**src/rtl/contador_bcd_2dig.sv**
```systemverilog
// contador_bcd_2dig: two-digit BCD up/down counter with start/stop FSM and prescaler
// Ports: clk, rst (async, active-high); start/stop/clr/up controls;
//   bcd_unid/bcd_dez digits to the 7-segment decoders; tick, wrap, running status.
// Optional macro BLANK_ZERO_EN: bcd_dez shows 4'hF (blank) while the tens digit is 0.
module contador_bcd_2dig #(
  parameter int DIV   = 50_000_000,
  parameter int DIV_W = 26,
  parameter int MOD   = 60
) (
  input  logic       clk,
  input  logic       rst,
  input  logic       start,
  input  logic       stop,
  input  logic       clr,
  input  logic       up,
  output logic [3:0] bcd_unid,
  output logic [3:0] bcd_dez,
  output logic       tick,
  output logic       wrap,
  output logic       running
);
`ifdef BLANK_ZERO_EN
  localparam bit BLANK = 1'b1;
`else
  localparam bit BLANK = 1'b0;
`endif
  localparam logic [3:0] UMAX = 4'((MOD - 1) % 10);
  localparam logic [3:0] TMAX = 4'((MOD - 1) / 10);
  localparam logic [DIV_W-1:0] PMAX = DIV_W'(DIV - 1);
  typedef enum logic {PARADO, CONTANDO} state_t;
  state_t state, state_n;
  logic [DIV_W-1:0] pre, pre_n;
  logic [3:0] dez, unid_n, dez_n;
  logic step, top, bottom, wrap_n;
  always_ff @(posedge clk or posedge rst)
    if (rst) state <= PARADO;
    else state <= state_n;
  // stop dominates start in both states
  always_comb
    state_n = (state == PARADO) ? ((start && !stop) ? CONTANDO : PARADO)
                                : (stop ? PARADO : CONTANDO);
  always_comb begin
    running = (state == CONTANDO);
    tick = running && (pre == PMAX);
  end
  // clr suppresses the step; the prescaler restarts on clr, tick, or leaving CONTANDO
  always_comb begin
    step = tick && !clr;
    top = (bcd_unid == UMAX) && (dez == TMAX);
    bottom = (bcd_unid == 4'd0) && (dez == 4'd0);
    pre_n = (running && state_n == CONTANDO && !clr && !tick) ? pre + 1'b1 : '0;
    wrap_n = step && (up ? top : bottom);
    unid_n = clr ? 4'd0 : !step ? bcd_unid
           : up ? ((top || bcd_unid == 4'd9) ? 4'd0 : bcd_unid + 4'd1)
           : (bottom ? UMAX : (bcd_unid == 4'd0) ? 4'd9 : bcd_unid - 4'd1);
    dez_n = clr ? 4'd0 : !step ? dez
          : up ? (top ? 4'd0 : (bcd_unid == 4'd9) ? dez + 4'd1 : dez)
          : (bottom ? TMAX : (bcd_unid == 4'd0) ? dez - 4'd1 : dez);
  end
  // bcd_dez is registered from the next tens value so the blanking mux never glitches
  always_ff @(posedge clk or posedge rst)
    if (rst) begin
      pre <= '0;
      bcd_unid <= 4'd0;
      dez <= 4'd0;
      bcd_dez <= BLANK ? 4'hF : 4'h0;
      wrap <= 1'b0;
    end else begin
      pre <= pre_n;
      bcd_unid <= unid_n;
      dez <= dez_n;
      bcd_dez <= (BLANK && dez_n == 4'd0) ? 4'hF : dez_n;
      wrap <= wrap_n;
    end
endmodule

```
**config.mk**
```make
export PLATFORM = ihp-sg13g2
export DESIGN_NAME = contador_bcd_2dig
export DESIGN_NICKNAME = d
export VERILOG_FILES = /design/src/rtl/contador_bcd_2dig.sv
export SDC_FILE = /design/constraint.sdc
export NUM_CORES = 1
export LEC_CHECK = 0
export BUFFER_PORTS_ARGS = -buffer_cell sg13g2_buf_2
export CORE_MARGIN = 24
export CORE_UTILIZATION = 34
export CTS_CLUSTER_SIZE = 7
export DETAILED_ROUTE_END_ITERATION = 16
export MAX_ROUTING_LAYER = Metal4
export SETUP_SLACK_MARGIN = 0.5
export SLEW_MARGIN = 30
export SYNTH_ARGS = -nofsm -noshare
export SYNTH_HDL_FRONTEND = slang
export SYNTH_SLANG_ARGS = --single-unit
```
**constraint.sdc**
```tcl
create_clock -name clk -period 2.2 [get_ports clk]
set_input_delay 0.22 -clock clk [delete_from_list [all_inputs] [get_ports clk]]
set_output_delay 0.22 -clock clk [all_outputs]
set_load 0.01 [all_outputs]
```
Yosys cells after proc, flatten, opt, wreduce, memory -nomap -nowiden
Cells that the tools add are included. Widths: inputs -> output; s select.

Register bits after elaboration: 36. Logic and storage cells: 50. Bits of input ports: 6.

Add/subtract/negate cells: 5. Reductions and logical operators: 18. Mux-type cells: 18. Equality and inequality tests: 4.

Operators by type and width (number): $mux 4 (13); $add 26x1->26 const B (1); $eq 26x26->1 const B (1); $mux 26 (1); $logic_and 1x1->1 (9); $add 4x1->4 const B (2); $logic_not 4->1 (2); $sub 4x1->4 const B (2); $eq 4x3->1 const B (1); $eq 4x4->1 const B (1); $mux 1 (4); $ne 4x3->1 const B (1); $reduce_bool 4->1 (1); $logic_not 1->1 (3); $reduce_and 3->1 (1); $reduce_bool 2->1 (1); $logic_or 1x1->1 (1).

Depth between registers and ports, before layout
Gate-level depths: netlist of run 1.

Depth after elaboration: 8. Gate-level depth with buffers: 8. Depth with buffers taken out: 5.

Worst setup path before layout of run 1
OpenSTA, ideal clock, no wires.

Path kind: flip-flop to flip-flop. From: register pre[12]. To: register bcd_unid[1]. Path slack: 0.977 ns. Period minus slack after synthesis: 1.223 ns. Data required time: 2.074 ns. Arrival time: 1.097 ns. Buffers on the path: 1. Setup time: 0.126 ns. Stages on the path, launching flop included: 7. Path through: dfrbpq_1 -> nand4_1 -> nor4_2 -> nand3_1 -> buf_4 -> or4_1 -> a21oi_1.

Longest elaborated chain between the ends: 4.

Ends and longest elaborated chain: start, declared (RTL line 32) `logic [DIV_W-1:0] pre, pre_n;`; start signal, assigned (RTL line 69) `pre <= pre_n;`; $eq 26x26->1 (RTL line 44) `tick = running && (pre == PMAX);`; $logic_and 1x1->1 (RTL line 44); $logic_and 1x1->1 (RTL line 48) `step = tick && !clr;`; $reduce_bool 2->1 (no source line); end signal, assigned (RTL line 70) `bcd_unid <= unid_n;`; end, declared (RTL line 16) `output logic [3:0] bcd_unid,`.

No other way between the ends. A chain may end at the register's enable or synchronous reset.

Final worst setup path of run 1
From: register pre[12]. To: output port tick.

Longest elaborated chain between the ends: 2.

Ends and longest elaborated chain: $eq 26x26->1 (RTL line 44); $logic_and 1x1->1 (RTL line 44); end, declared (RTL line 18) `output logic tick,`.

No other way between the ends.

==> impl_results.md, run 1 <==
- Share of cells above drive strength 1: 12.88%
- F_max: 646.3 MHz
- Clk slew on worst S/H paths: 40 ps
- Number of cells traversed by the worst register-to-register path: 6
- H-tree depth reported by CTS: 3
- Remaining DRCs: 0
- Reg-to-reg startpoint: pre[0]
- Aggregate routed wire length: 5.789 mm
- Clk sink count: 36
- Number of cells on the critical path: 7
- Number of nets produced by synthesis: 230
- Placeable core area: 0.01024 mm2
- Slowest cell on the critical path: sg13g2_dfrbpq_1
- Starting density of the core: 36.18%
- Hold Crit Class: primary input to flop
- Worst path buffer plus inverter count: 4
- Maximum number of pins on one net before global-route repair: 9
- Overall die area: 0.02322 mm2
- Die boundary width: 152.4 um
- I/O pin cnt: 17
- Vias per cell: 6.095
- Capture point of the worst path: tick
- Required time worst endpoint: 1980 ps
- Detailed Routing Iterations Pass 1: 4
- Number of antenna violations at the first check in global routing: 0
- Total Nets Final: 268
- Buffer cell driving the clock tree root: sg13g2_buf_4
- Largest area contributor in the netlist: sg13g2_dfrbpq_1
- Routed wire length on Metal4: 98 um
- Max incr delay on CP: 230 ps
- Cell types occupying the most area after synthesis: sg13g2_dfrbpq_1 (48%), sg13g2_nor2_1 (7.8%), sg13g2_xor2_1 (7.8%)
- Total length of routed Metal3 wires: 2.353 mm
- Number of design-rule violations left by the first detailed-router iteration: 119
- Max-cap violations: 0
- Overall fraction of global-route tracks in use: 5.139%
- Total of endpoints with negative setup slack in the final report: 0
- Portion of the post-synthesis area used by sequential elements: 47.63%
- Count of unique library cells instantiated by Yosys: 29
- Arrival time of data at the critical path endpoint: 1330 ps
- Fin util: 39.53%
- Vias in the first global route: 1728
- Flops & latches, synth: 36
- Final number of hold-violating endpoints: 0
- Post-synthesis area per instance: 16.53 um2
- Setup slack of the worst register-to-register path: 820 ps
- Cell class contributing the biggest share of worst-path delay: simple AND/OR/NAND/NOR gates
- Final weighted congestion in routability-driven placement: 0.5532
- Clock skew: 6.495 ps
- Critical register-to-register path endpoint: pre[15]
- Launching element type of the critical path: flop
- Chain of cells forming the critical path: nand4_1, buf_2, nor4_2, nand3_1, buf_2, inv_1, buf_2
- RSZ-0062 raised after global routing: no
- Result of the run: complete, no violations
- Number of buffers inserted during clock tree synthesis: 9
- Area growth from synthesis to layout: 9.260%
- Warnings, synthesis: 1
- Tightest Pin Transition: 296.8 ps
- Wire length of the first global-routing pass: 10.01 mm
- Most frequently used flop master after synthesis: sg13g2_dfrbpq_1
- Power per cell area: 303.4 mW/mm2
- Sequential Area: 0.001764 mm2
- Number of well-tap cells placed: 0
- Detail Route Antenna Nets: 0
- Max-fanout violation count: 0
- Final critical delay including setup and external delays: 1547 ps
- Critical Path Most Common Cell: sg13g2_buf_2
- Static Leakage: 397.1 nW
- Fraction of synthesized cell area taken by the top area cell type: 47.63%
- Placement Setup Slack: 697.5 ps
- Final Cycle Share: 70.33%
- Vertical extent of the die: 152.4 um
- Floorplan row count: 26
- Setup crit end kind: primary output
- Crit path kind: flop to primary output
- Remaining max-slew budget at the tightest pin: 88.16%
- Count of vias placed by the detailed router: 1609
- CTS tree: done
- Average wire per cell in the routed design: 21.93 um
- Hpwl dp: 4.341 mm
- Maximum buffer depth of the clock tree: 2
- ANT cells: 0
- DRT Metal2 WL: 3.337 mm
- Post-route worst setup slack: 652.8 ps
- Total area of multi-input combinational cells: 0.001774 mm2
- Worst IR Drop VDD: 2.291 mV
- Mapped cell area: 0.003703 mm2
- Setup TNS: 0 ps
- Number of I/O port buffers: 16
- Gate count of the mapped netlist: 224
- Filler Cell Count: 656
- Setup crit start: pre[12]
- Largest driver fanout on the critical path: 8
- Pins over their slew limit: 0
- Total congestion overflow: 0
- Insertion delay of the later-clocked pin in the worst-skew pair: 230 ps
[registers in the layout, summed over array words and instances (netlist names)]
signal	flops
running	1
wrap	1
bcd_dez	4
bcd_unid	4
pre	26
[area by class of cell]
cell class / count / area share [%]
multi-input cells: 169 / 43.86
repair buffers: 38 / 7.713
clock inverters: 4 / 0.5381
inverters: 8 / 1.076
clock buffers: 9 / 3.229
flip-flops and latches: 36 / 43.59
[worst min path at each step]
stage / from / end / slack (ps) / cells after the start
floorplan: stop / running / 280 / 1
detailed placement: pre[0] / pre[0] / 330 / 1
global route: stop / running / 100 / 2
global placement: pre[10] / pre[10] / 320 / 2
finish: stop / running / 120 / 2
CTS: stop / running / 110 / 2
[layer usage]
| layer | track usage, % | up-vias | part of all wire (%) |
|---|---|---|---|
| Metal4 | 0 | 0 | 1.7 |
| Metal5 | - | - | 0 |
| Metal2 | 9.809 | 706 | 58 |
| Metal1 | - | 874 | - |
| Metal3 | 5.502 | 29 | 41 |
[layout by cell type (no fill, tap or decap), types with 4 or more instances in the layout]
cell type and count:
sg13g2_a21oi_1 8, sg13g2_and2_1 4, sg13g2_and4_1 8, sg13g2_buf_1 18, sg13g2_buf_2 20, sg13g2_buf_4 9, sg13g2_dfrbpq_1 36, sg13g2_inv_1 12
sg13g2_nand2_1 11, sg13g2_nand2b_1 5, sg13g2_nand3_1 17, sg13g2_nand4_1 8, sg13g2_nor2_1 40, sg13g2_o21ai_1 8, sg13g2_or2_1 4, sg13g2_or3_1 4
sg13g2_xnor2_1 8, sg13g2_xor2_1 20
[stage by stage]
step                      area, um2  hold slack (ps)  total power, mW  instances
after CTS                      4021            114.4            1.237        261
after detailed placement       3868            326.3           0.9301        248
after global routing           4046            104.1            1.272        264
after floorplan                3703            275.9           0.9199        224
after global placement         3868            320.7           0.9298        248
final                          4046            123.3            1.228        264
[Yosys cell counts (all sizes together) (3+ instances only)]
master and n:
a21oi 8, nor4 6, dfrbpq 36, and2 4, a22oi 3, o21ai 8, nand2 11, nand3 17
or3 4, xor2 20, mux2 3, or2 4, nor2 42, nand2b 5, buf 11, inv 8
xnor2 8, and3 3, nand4 8, and4 8
[cell families after synthesis]
logic type,synth area share (%)
simple gates,30.67
flops,47.63
xor+xnor,10.98
compound gates,4.799
buf+inv,4.459
mux,1.470
[report_power, final]
| part | switching [mW] | total, mW | internal, mW |
|---|---|---|---|
| sequential | 0.00180 | 0.887 | 0.885 |
| clock | 0.153 | 0.309 | 0.155 |
| combinational | 0.0209 | 0.0324 | 0.0114 |
[repair_timing]
item                       CTS  global route
setup buffers                0             3
hold buffers                 0             0
setup endpoints to repair    1             1
pin swaps                    1             1
resized for setup            0             1
hold endpoints to repair     0             0
Power figures use the tool's default switching activity.
==> run 2: changes to the inputs <==
--- a/config.mk
+++ b/config.mk
@@ -5,6 +5,7 @@
 export SDC_FILE = /design/constraint.sdc
 export NUM_CORES = 1
 export LEC_CHECK = 0
+export ABC_AREA = 1
 export BUFFER_PORTS_ARGS = -buffer_cell sg13g2_buf_2
 export CORE_MARGIN = 24
 export CORE_UTILIZATION = 34
==> constraint.sdc (replaced) <==
create_clock -name clk -period 1.5 [get_ports clk]
set_input_delay 0.15 -clock clk [delete_from_list [all_inputs] [get_ports clk]]
set_output_delay 0.15 -clock clk [all_outputs]
set_load 0.01 [all_outputs]
==> impl_results.md, run 2 <==
- Post-synthesis area per instance: 14.55 um2
- Power per cell area: 404.4 mW/mm2
- Gate count of the mapped netlist: 231
- F_max: 640.2 MHz
- Remaining DRCs: 0
- Worst IR Drop VDD: 3.433 mV
- Die boundary width: 147.4 um
- Aggregate routed wire length: 6.406 mm
- Critical Path Most Common Cell: sg13g2_nor3_2
- Commonest non-fill, non-tap cell in the layout: sg13g2_inv_1
- Detailed Routing Iterations Pass 1: 4
- Leading registers by flop count: pre: 26 flops, bcd_dez: 4 flops, bcd_unid: 4 flops
- Flops & latches, synth: 36
- DRT Metal2 WL: 3.585 mm
- Number of I/O port buffers: 16
- Floorplan row count: 25
- Slowest cell on the critical path: sg13g2_dfrbpq_2
- Insertion delay of the later-clocked pin in the worst-skew pair: 230 ps
- Placeable core area: 0.009390 mm2
- Most frequently used flop master after synthesis: sg13g2_dfrbpq_1
- Worst path buffer plus inverter count: 2
- Remaining max-slew budget at the tightest pin: 89.99%
- Chain of cells forming the critical path: nand2_2, nor3_2, nand4_1, nor3_2, nand3_1, nor3_2, nand3_1, buf_2, nor3_2, buf_1, o21ai_1, nor2b_1
- Total congestion overflow: 0
- Cell class contributing the biggest share of worst-path delay: simple AND/OR/NAND/NOR gates
- CTS tree: done
- Result of the run: finished, violations left
- Final Cycle Share: 104.1%
- Portion of the post-synthesis area used by sequential elements: 52.46%
- H-tree depth reported by CTS: 3
- Final weighted congestion in routability-driven placement: 0.5943
- Static Leakage: 329.2 nW
- Vias in the first global route: 1724
- Total Nets Final: 308
- Clock skew: 6.278 ps
- Required time worst endpoint: 1610 ps
- Synth cell count leaders: sg13g2_inv_1 (40), sg13g2_nor2_1 (37), sg13g2_dfrbpq_1 (36)
- Register bank with the most flops: pre
- I/O pin cnt: 17
- Tightest Pin Transition: 251.1 ps
- Overall fraction of global-route tracks in use: 5.502%
- Post-route worst setup slack: -61.98 ps
- Largest area contributor in the netlist: sg13g2_dfrbpq_1
- ANT cells: 0
- Count of unique library cells instantiated by Yosys: 21
- Number of well-tap cells placed: 0
- Maximum buffer depth of the clock tree: 2
- Area growth from synthesis to layout: 33.46%
- Detail Route Antenna Nets: 0
- RSZ-0062 raised after global routing: yes
- Reg-to-reg startpoint: pre[1]
- Number of antenna violations at the first check in global routing: 0
- Final critical delay including setup and external delays: 1562 ps
- Vias per cell: 5.678
- Worst min-delay path startpoint: stop
- Number of buffers inserted during clock tree synthesis: 9
- Filler Cell Count: 554
- Launching element type of the critical path: flop
- Pins over their slew limit: 0
- Final number of hold-violating endpoints: 0
- Setup TNS: -747.9 ps
- Clk sink count: 36
- Maximum number of pins on one net before global-route repair: 9
- Buffer cell driving the clock tree root: sg13g2_buf_4
- Max-cap violations: 0
- Violations in the final reports: setup timing
- Hold Crit Class: primary input to flop
- Number of design-rule violations left by the first detailed-router iteration: 139
- Share of cells above drive strength 1: 33.22%
- Total area of multi-input combinational cells: 0.001626 mm2
- Warnings, synthesis: 1
- Wire length of the first global-routing pass: 9.727 mm
- Fraction of synthesized cell area taken by the top area cell type: 52.46%
- Starting density of the core: 35.81%
- Average wire per cell in the routed design: 21.07 um
- Largest driver fanout on the critical path: 6
- Arrival time of data at the critical path endpoint: 1680 ps
- Setup crit start: pre[1]
- Setup crit end kind: flop
- Crit path kind: flop to flop
- Clk slew on worst S/H paths: 40 ps
- Hpwl dp: 4.367 mm
- Fin util: 47.79%
- Count of vias placed by the detailed router: 1726
- Total of endpoints with negative setup slack in the final report: 28
- Sequential Area: 0.001773 mm2
- Cell types occupying the most area after synthesis: sg13g2_dfrbpq_1 (52%), sg13g2_nor2_1 (8.0%), sg13g2_nor3_1 (7.3%)
- Max incr delay on CP: 190 ps
- Number of flip-flops in the largest register: 26
- CTS hold repair buffers: 0
- Max-fanout violation count: 0
- Routed wire length on Metal4: 188 um
- Vertical extent of the die: 147.4 um
- Top library cells by usage in the layout, fill and taps aside: sg13g2_inv_1 (36), sg13g2_nor2_1 (31), sg13g2_dfrbpq_1 (31)
- Mapped cell area: 0.003362 mm2
- Total length of routed Metal3 wires: 2.633 mm
- Number of nets produced by synthesis: 237
- Most frequent cell after synthesis: sg13g2_inv_1
- Overall die area: 0.02174 mm2
run 2: kinds of logic after synthesis:
group | Yosys count | share of synthesized area (%)
xor+xnor | 3 | 1.295
compound gates | 27 | 7.770
flops | 36 | 52.46
simple gates | 123 | 31.57
buf+inv | 42 | 6.908
run 2: stage by stage:
step | std cells | setup slack (ps) | cell area [um2] | power [mW] | hold slack (ps)
2_1_floorplan | 231 | -166.1 | 3384 | 1.338 | 202.7
3_3_place_gp | 264 | -67.96 | 3654 | 1.357 | 255.7
3_5_place_dp | 264 | -124.4 | 3654 | 1.357 | 258.6
4_1_cts | 296 | 29.69 | 4131 | 1.818 | 34.72
5_1_grt | 304 | -164.3 | 4487 | 1.871 | 27.70
6_report | 304 | -61.98 | 4487 | 1.815 | 43.19
run 2: worst paths after layout:
kind	endpoint	slack [ps]	depth (start not counted)
worst max-delay path	pre[24]	-60	12
worst min-delay path	running	40	2
worst max register to register	pre[24]	-60	12
worst min register to register	pre[21]	300	2
max in group asynchronous	bcd_dez[2]	940	3
min in group asynchronous	pre[8]	270	2
run 2: timing repair:
item,in CTS,in global routing
setup buffers,19,8
pin swaps,9,8
resized for setup,35,42
gates cloned,0,0
endpoints found under the setup margin,36,36
run 2: worst reg2reg max path: stages, from the launching register on:
cell	delay, ps
sg13g2_dfrbpq_2	190
sg13g2_nand2_2	60
sg13g2_nor3_2	100
sg13g2_nand4_1	190
sg13g2_nor3_2	110
sg13g2_nand3_1	140
sg13g2_nor3_2	110
sg13g2_nand3_1	90
sg13g2_buf_2	120
sg13g2_nor3_2	110
sg13g2_buf_1	120
sg13g2_o21ai_1	60
sg13g2_nor2b_1	50
run 2: final cells by class:
cell class	count	share of cell area [%]
Clock buffer	9	2.911
Clock inverter	4	0.4852
Inverter	40	5.499
Multi-Input combinational cell	153	36.23
Sequential cell	36	39.51
Timing Repair Buffer	62	15.37
run 2: per-layer routing:
metal | up-vias | part of all wire [%] | track usage, %
Metal5 | - | 0 | -
Metal2 | 760 | 56 | 10.28
Metal1 | 930 | - | -
Metal4 | 0 | 2.9 | 0.08464
Metal3 | 36 | 41 | 5.990
run 2: power breakdown:
part	switching (mW)	internal (mW)
logic	0.0369	0.0253
registers	0.00144	1.30
clock network	0.225	0.227
==> run 3: changes to the inputs <==
--- a/config.mk
+++ b/config.mk
@@ -8,10 +8,11 @@
 export ABC_AREA = 1
 export BUFFER_PORTS_ARGS = -buffer_cell sg13g2_buf_2
 export CORE_MARGIN = 24
-export CORE_UTILIZATION = 34
+export CORE_UTILIZATION = 50
 export CTS_CLUSTER_SIZE = 7
 export DETAILED_ROUTE_END_ITERATION = 16
 export MAX_ROUTING_LAYER = Metal4
+export PLACE_DENSITY = 0.71
 export SETUP_SLACK_MARGIN = 0.5
 export SLEW_MARGIN = 30
 export SYNTH_ARGS = -nofsm -noshare
==> impl_results.md, run 3 (synthesized netlist as in run 2, its figures left out) <==
- Max-cap violations: 0
- Placeable core area: 0.006477 mm2
- Hold Crit Class: primary input to flop
- Register bank with the most flops: pre
- ANT cells: 0
- Clk sink count: 36
- Pins over their slew limit: 0
- Area growth from synthesis to layout: 34.59%
- Worst path buffer plus inverter count: 15
- Setup TNS: -5676 ps
- Number of design-rule violations left by the first detailed-router iteration: 96
- DRT Metal2 WL: 3.727 mm
- Detailed Routing Iterations Pass 1: 4
- Total congestion overflow: 0
- Tightest Pin Transition: 275.6 ps
- H-tree depth reported by CTS: 3
- Remaining max-slew budget at the tightest pin: 89.01%
- Insertion delay of the later-clocked pin in the worst-skew pair: 230 ps
- Detail Route Antenna Nets: 0
- Number of flip-flops in the largest register: 26
- Final Cycle Share: 115.4%
- Leading registers by flop count: pre: 26 flops, bcd_dez: 4 flops, bcd_unid: 4 flops
- Floorplan row count: 21
- Total length of routed Metal3 wires: 2.773 mm
- Portion of total power attributed to combinational logic: 3.1%
- Clk slew on worst S/H paths: 40 ps
- Total of endpoints with negative setup slack in the final report: 35
- Largest driver fanout on the critical path: 3
- Vias in the first global route: 1853
- Vertical extent of the die: 130 um
- Overall fraction of global-route tracks in use: 7.924%
- Buffer cell driving the clock tree root: sg13g2_buf_4
- Setup slack of the worst register-to-register path: -230 ps
- Number of well-tap cells placed: 0
- Net switching power: 0.2793 mW
- Chain of cells forming the critical path: nand2_2, nor3_2, buf_1, buf_2, buf_2, buf_1, buf_1, buf_1, buf_1, buf_1, buf_2, buf_1, buf_1, buf_2, buf_2, nand2_2, inv_4, nand2_2, inv_2, nor2_1, nor3_1
- Slowest cell on the critical path: sg13g2_dfrbpq_2
- Hpwl dp: 4.306 mm
- Count of vias placed by the detailed router: 1866
- Number of antenna violations at the first check in global routing: 0
- Final weighted congestion in routability-driven placement: 0.5755
- Wire length of the first global-routing pass: 11.09 mm
- Internal cell power: 1.568 mW
- Number of I/O port buffers: 16
- Final critical delay including setup and external delays: 1730 ps
- Clock skew: 8.731 ps
- Share of cells above drive strength 1: 33.02%
- F_max: 577.9 MHz
- Overall die area: 0.01690 mm2
- Maximum buffer depth of the clock tree: 2
- Starting density of the core: 51.90%
- Commonest non-fill, non-tap cell in the layout: sg13g2_buf_1
- Result of the run: finished, violations left
- Max incr delay on CP: 190 ps
- CTS tree: done
- Aggregate routed wire length: 6.904 mm
- Final number of hold-violating endpoints: 0
- Violations in the final reports: setup timing
- Top library cells by usage in the layout, fill and taps aside: sg13g2_buf_1 (39), sg13g2_inv_1 (36), sg13g2_dfrbpq_1 (34)
- Max-fanout violation count: 0
- Switching fraction of total power: 15.12%
- Vias per cell: 5.813
- Post-route worst setup slack: -230.3 ps
- Average wire per cell in the routed design: 21.51 um
- Critical Path Most Common Cell: sg13g2_buf_1
- Cell class contributing the biggest share of worst-path delay: buffers and inverters
- Power per cell area: 408.2 mW/mm2
- Launching element type of the critical path: flop
- I/O pin cnt: 17
- Number of buffers inserted during clock tree synthesis: 9
- Routed wire length on Metal4: 403 um
- Static Leakage: 149.8 nW
- Worst IR Drop VDD: 3.516 mV
- Part of the total power dissipated in the clock network: 26.6%
- Hold slack: 57.94 ps
- Arrival time of data at the critical path endpoint: 1820 ps
- Total Nets Final: 322
- Remaining DRCs: 0
- Required time worst endpoint: 1590 ps
- RSZ-0062 raised after global routing: yes
- Setup crit end kind: flop
- Crit path kind: flop to flop
- Maximum number of pins on one net before global-route repair: 9
- Sequential power share: 70.3%
- Die boundary width: 130 um
==> run 3: cell count changes in the layout (fill, tap and decap cells not counted), moves of 3 or more <==
cell,before,now
sg13g2_buf_16,3,0
sg13g2_buf_1,30,39
sg13g2_buf_2,24,32
sg13g2_dfrbpq_2,5,2
sg13g2_buf_4,9,12
sg13g2_dfrbpq_1,31,34
==> run 3: path summary, 6_finish.rpt <==
check                        start          end  depth (start not counted)
setup / recovery            pre[0]       pre[6]                         21
hold / removal                stop      running                          2
setup reg to reg            pre[0]       pre[6]                         21
hold reg to reg            pre[23]      pre[23]                          2
max in group asynchronous      rst       pre[3]                          4
min in group asynchronous      rst  bcd_unid[3]                          2
==> run 3: timing repair <==
item	4_1_cts	5_1_grt
pin swaps	6	9
gates cloned	0	0
setup endpoints to repair	36	36
resized for setup	47	29
hold buffers	0	0
setup buffers	37	7
endpoints found under the hold margin	0	0
==> run 3: stage by stage <==
stage	std cells	area, um2	setup slack, ps	power, mW	utilization, %
2_1_floorplan	231	3384	-166.1	1.338	-
6_report	321	4525	-230.3	1.847	69.86
5_1_grt	321	4525	-391.6	1.906	69.86
4_1_cts	314	4327	-8.343	1.853	66.81
3_3_place_gp	261	3647	0.5824	1.359	56.30
3_5_place_dp	261	3647	-62.11	1.359	56.30
==> run 3: per-layer routing <==
metal | global-route usage, % | vias up | share of wire (%)
Metal1 | - | 962 | -
Metal2 | 15.55 | 835 | 54
Metal3 | 7.765 | 69 | 40
Metal4 | 0.5059 | 0 | 5.8
Metal5 | - | - | 0
==> run 3: worst reg2reg max path, stage delays in order, from the launching register on <==
cell and delay [ps]:
sg13g2_dfrbpq_2 190, sg13g2_nand2_2 60, sg13g2_nor3_2 100, sg13g2_buf_1 90, sg13g2_buf_2 80, sg13g2_buf_2 80, sg13g2_buf_1 70, sg13g2_buf_1 60
sg13g2_buf_1 60, sg13g2_buf_1 60, sg13g2_buf_1 70, sg13g2_buf_2 70, sg13g2_buf_1 70, sg13g2_buf_1 70, sg13g2_buf_2 80, sg13g2_buf_2 80
sg13g2_nand2_2 60, sg13g2_inv_4 40, sg13g2_nand2_2 40, sg13g2_inv_2 30, sg13g2_nor2_1 40, sg13g2_nor3_1 100
==> run 3: final cells by class <==
type	count	area [um2]
clock inverter	4	21.77
multi-input combinational	153	1620
clock buffer	12	152.4
fill	294	1952
timing repair buffer	76	713.1
sequential	36	1767
inverter	40	250.4
==> run 3: power by group through the flow <==
stage / clock network (mW) / logic, mW / registers [mW]
floorplan: 0 / 0.0224 / 1.32
global placement: 0 / 0.0438 / 1.31
detailed placement: 0 / 0.0441 / 1.32
CTS: 0.501 / 0.0542 / 1.30
global route: 0.546 / 0.0625 / 1.30
finish: 0.491 / 0.0569 / 1.30
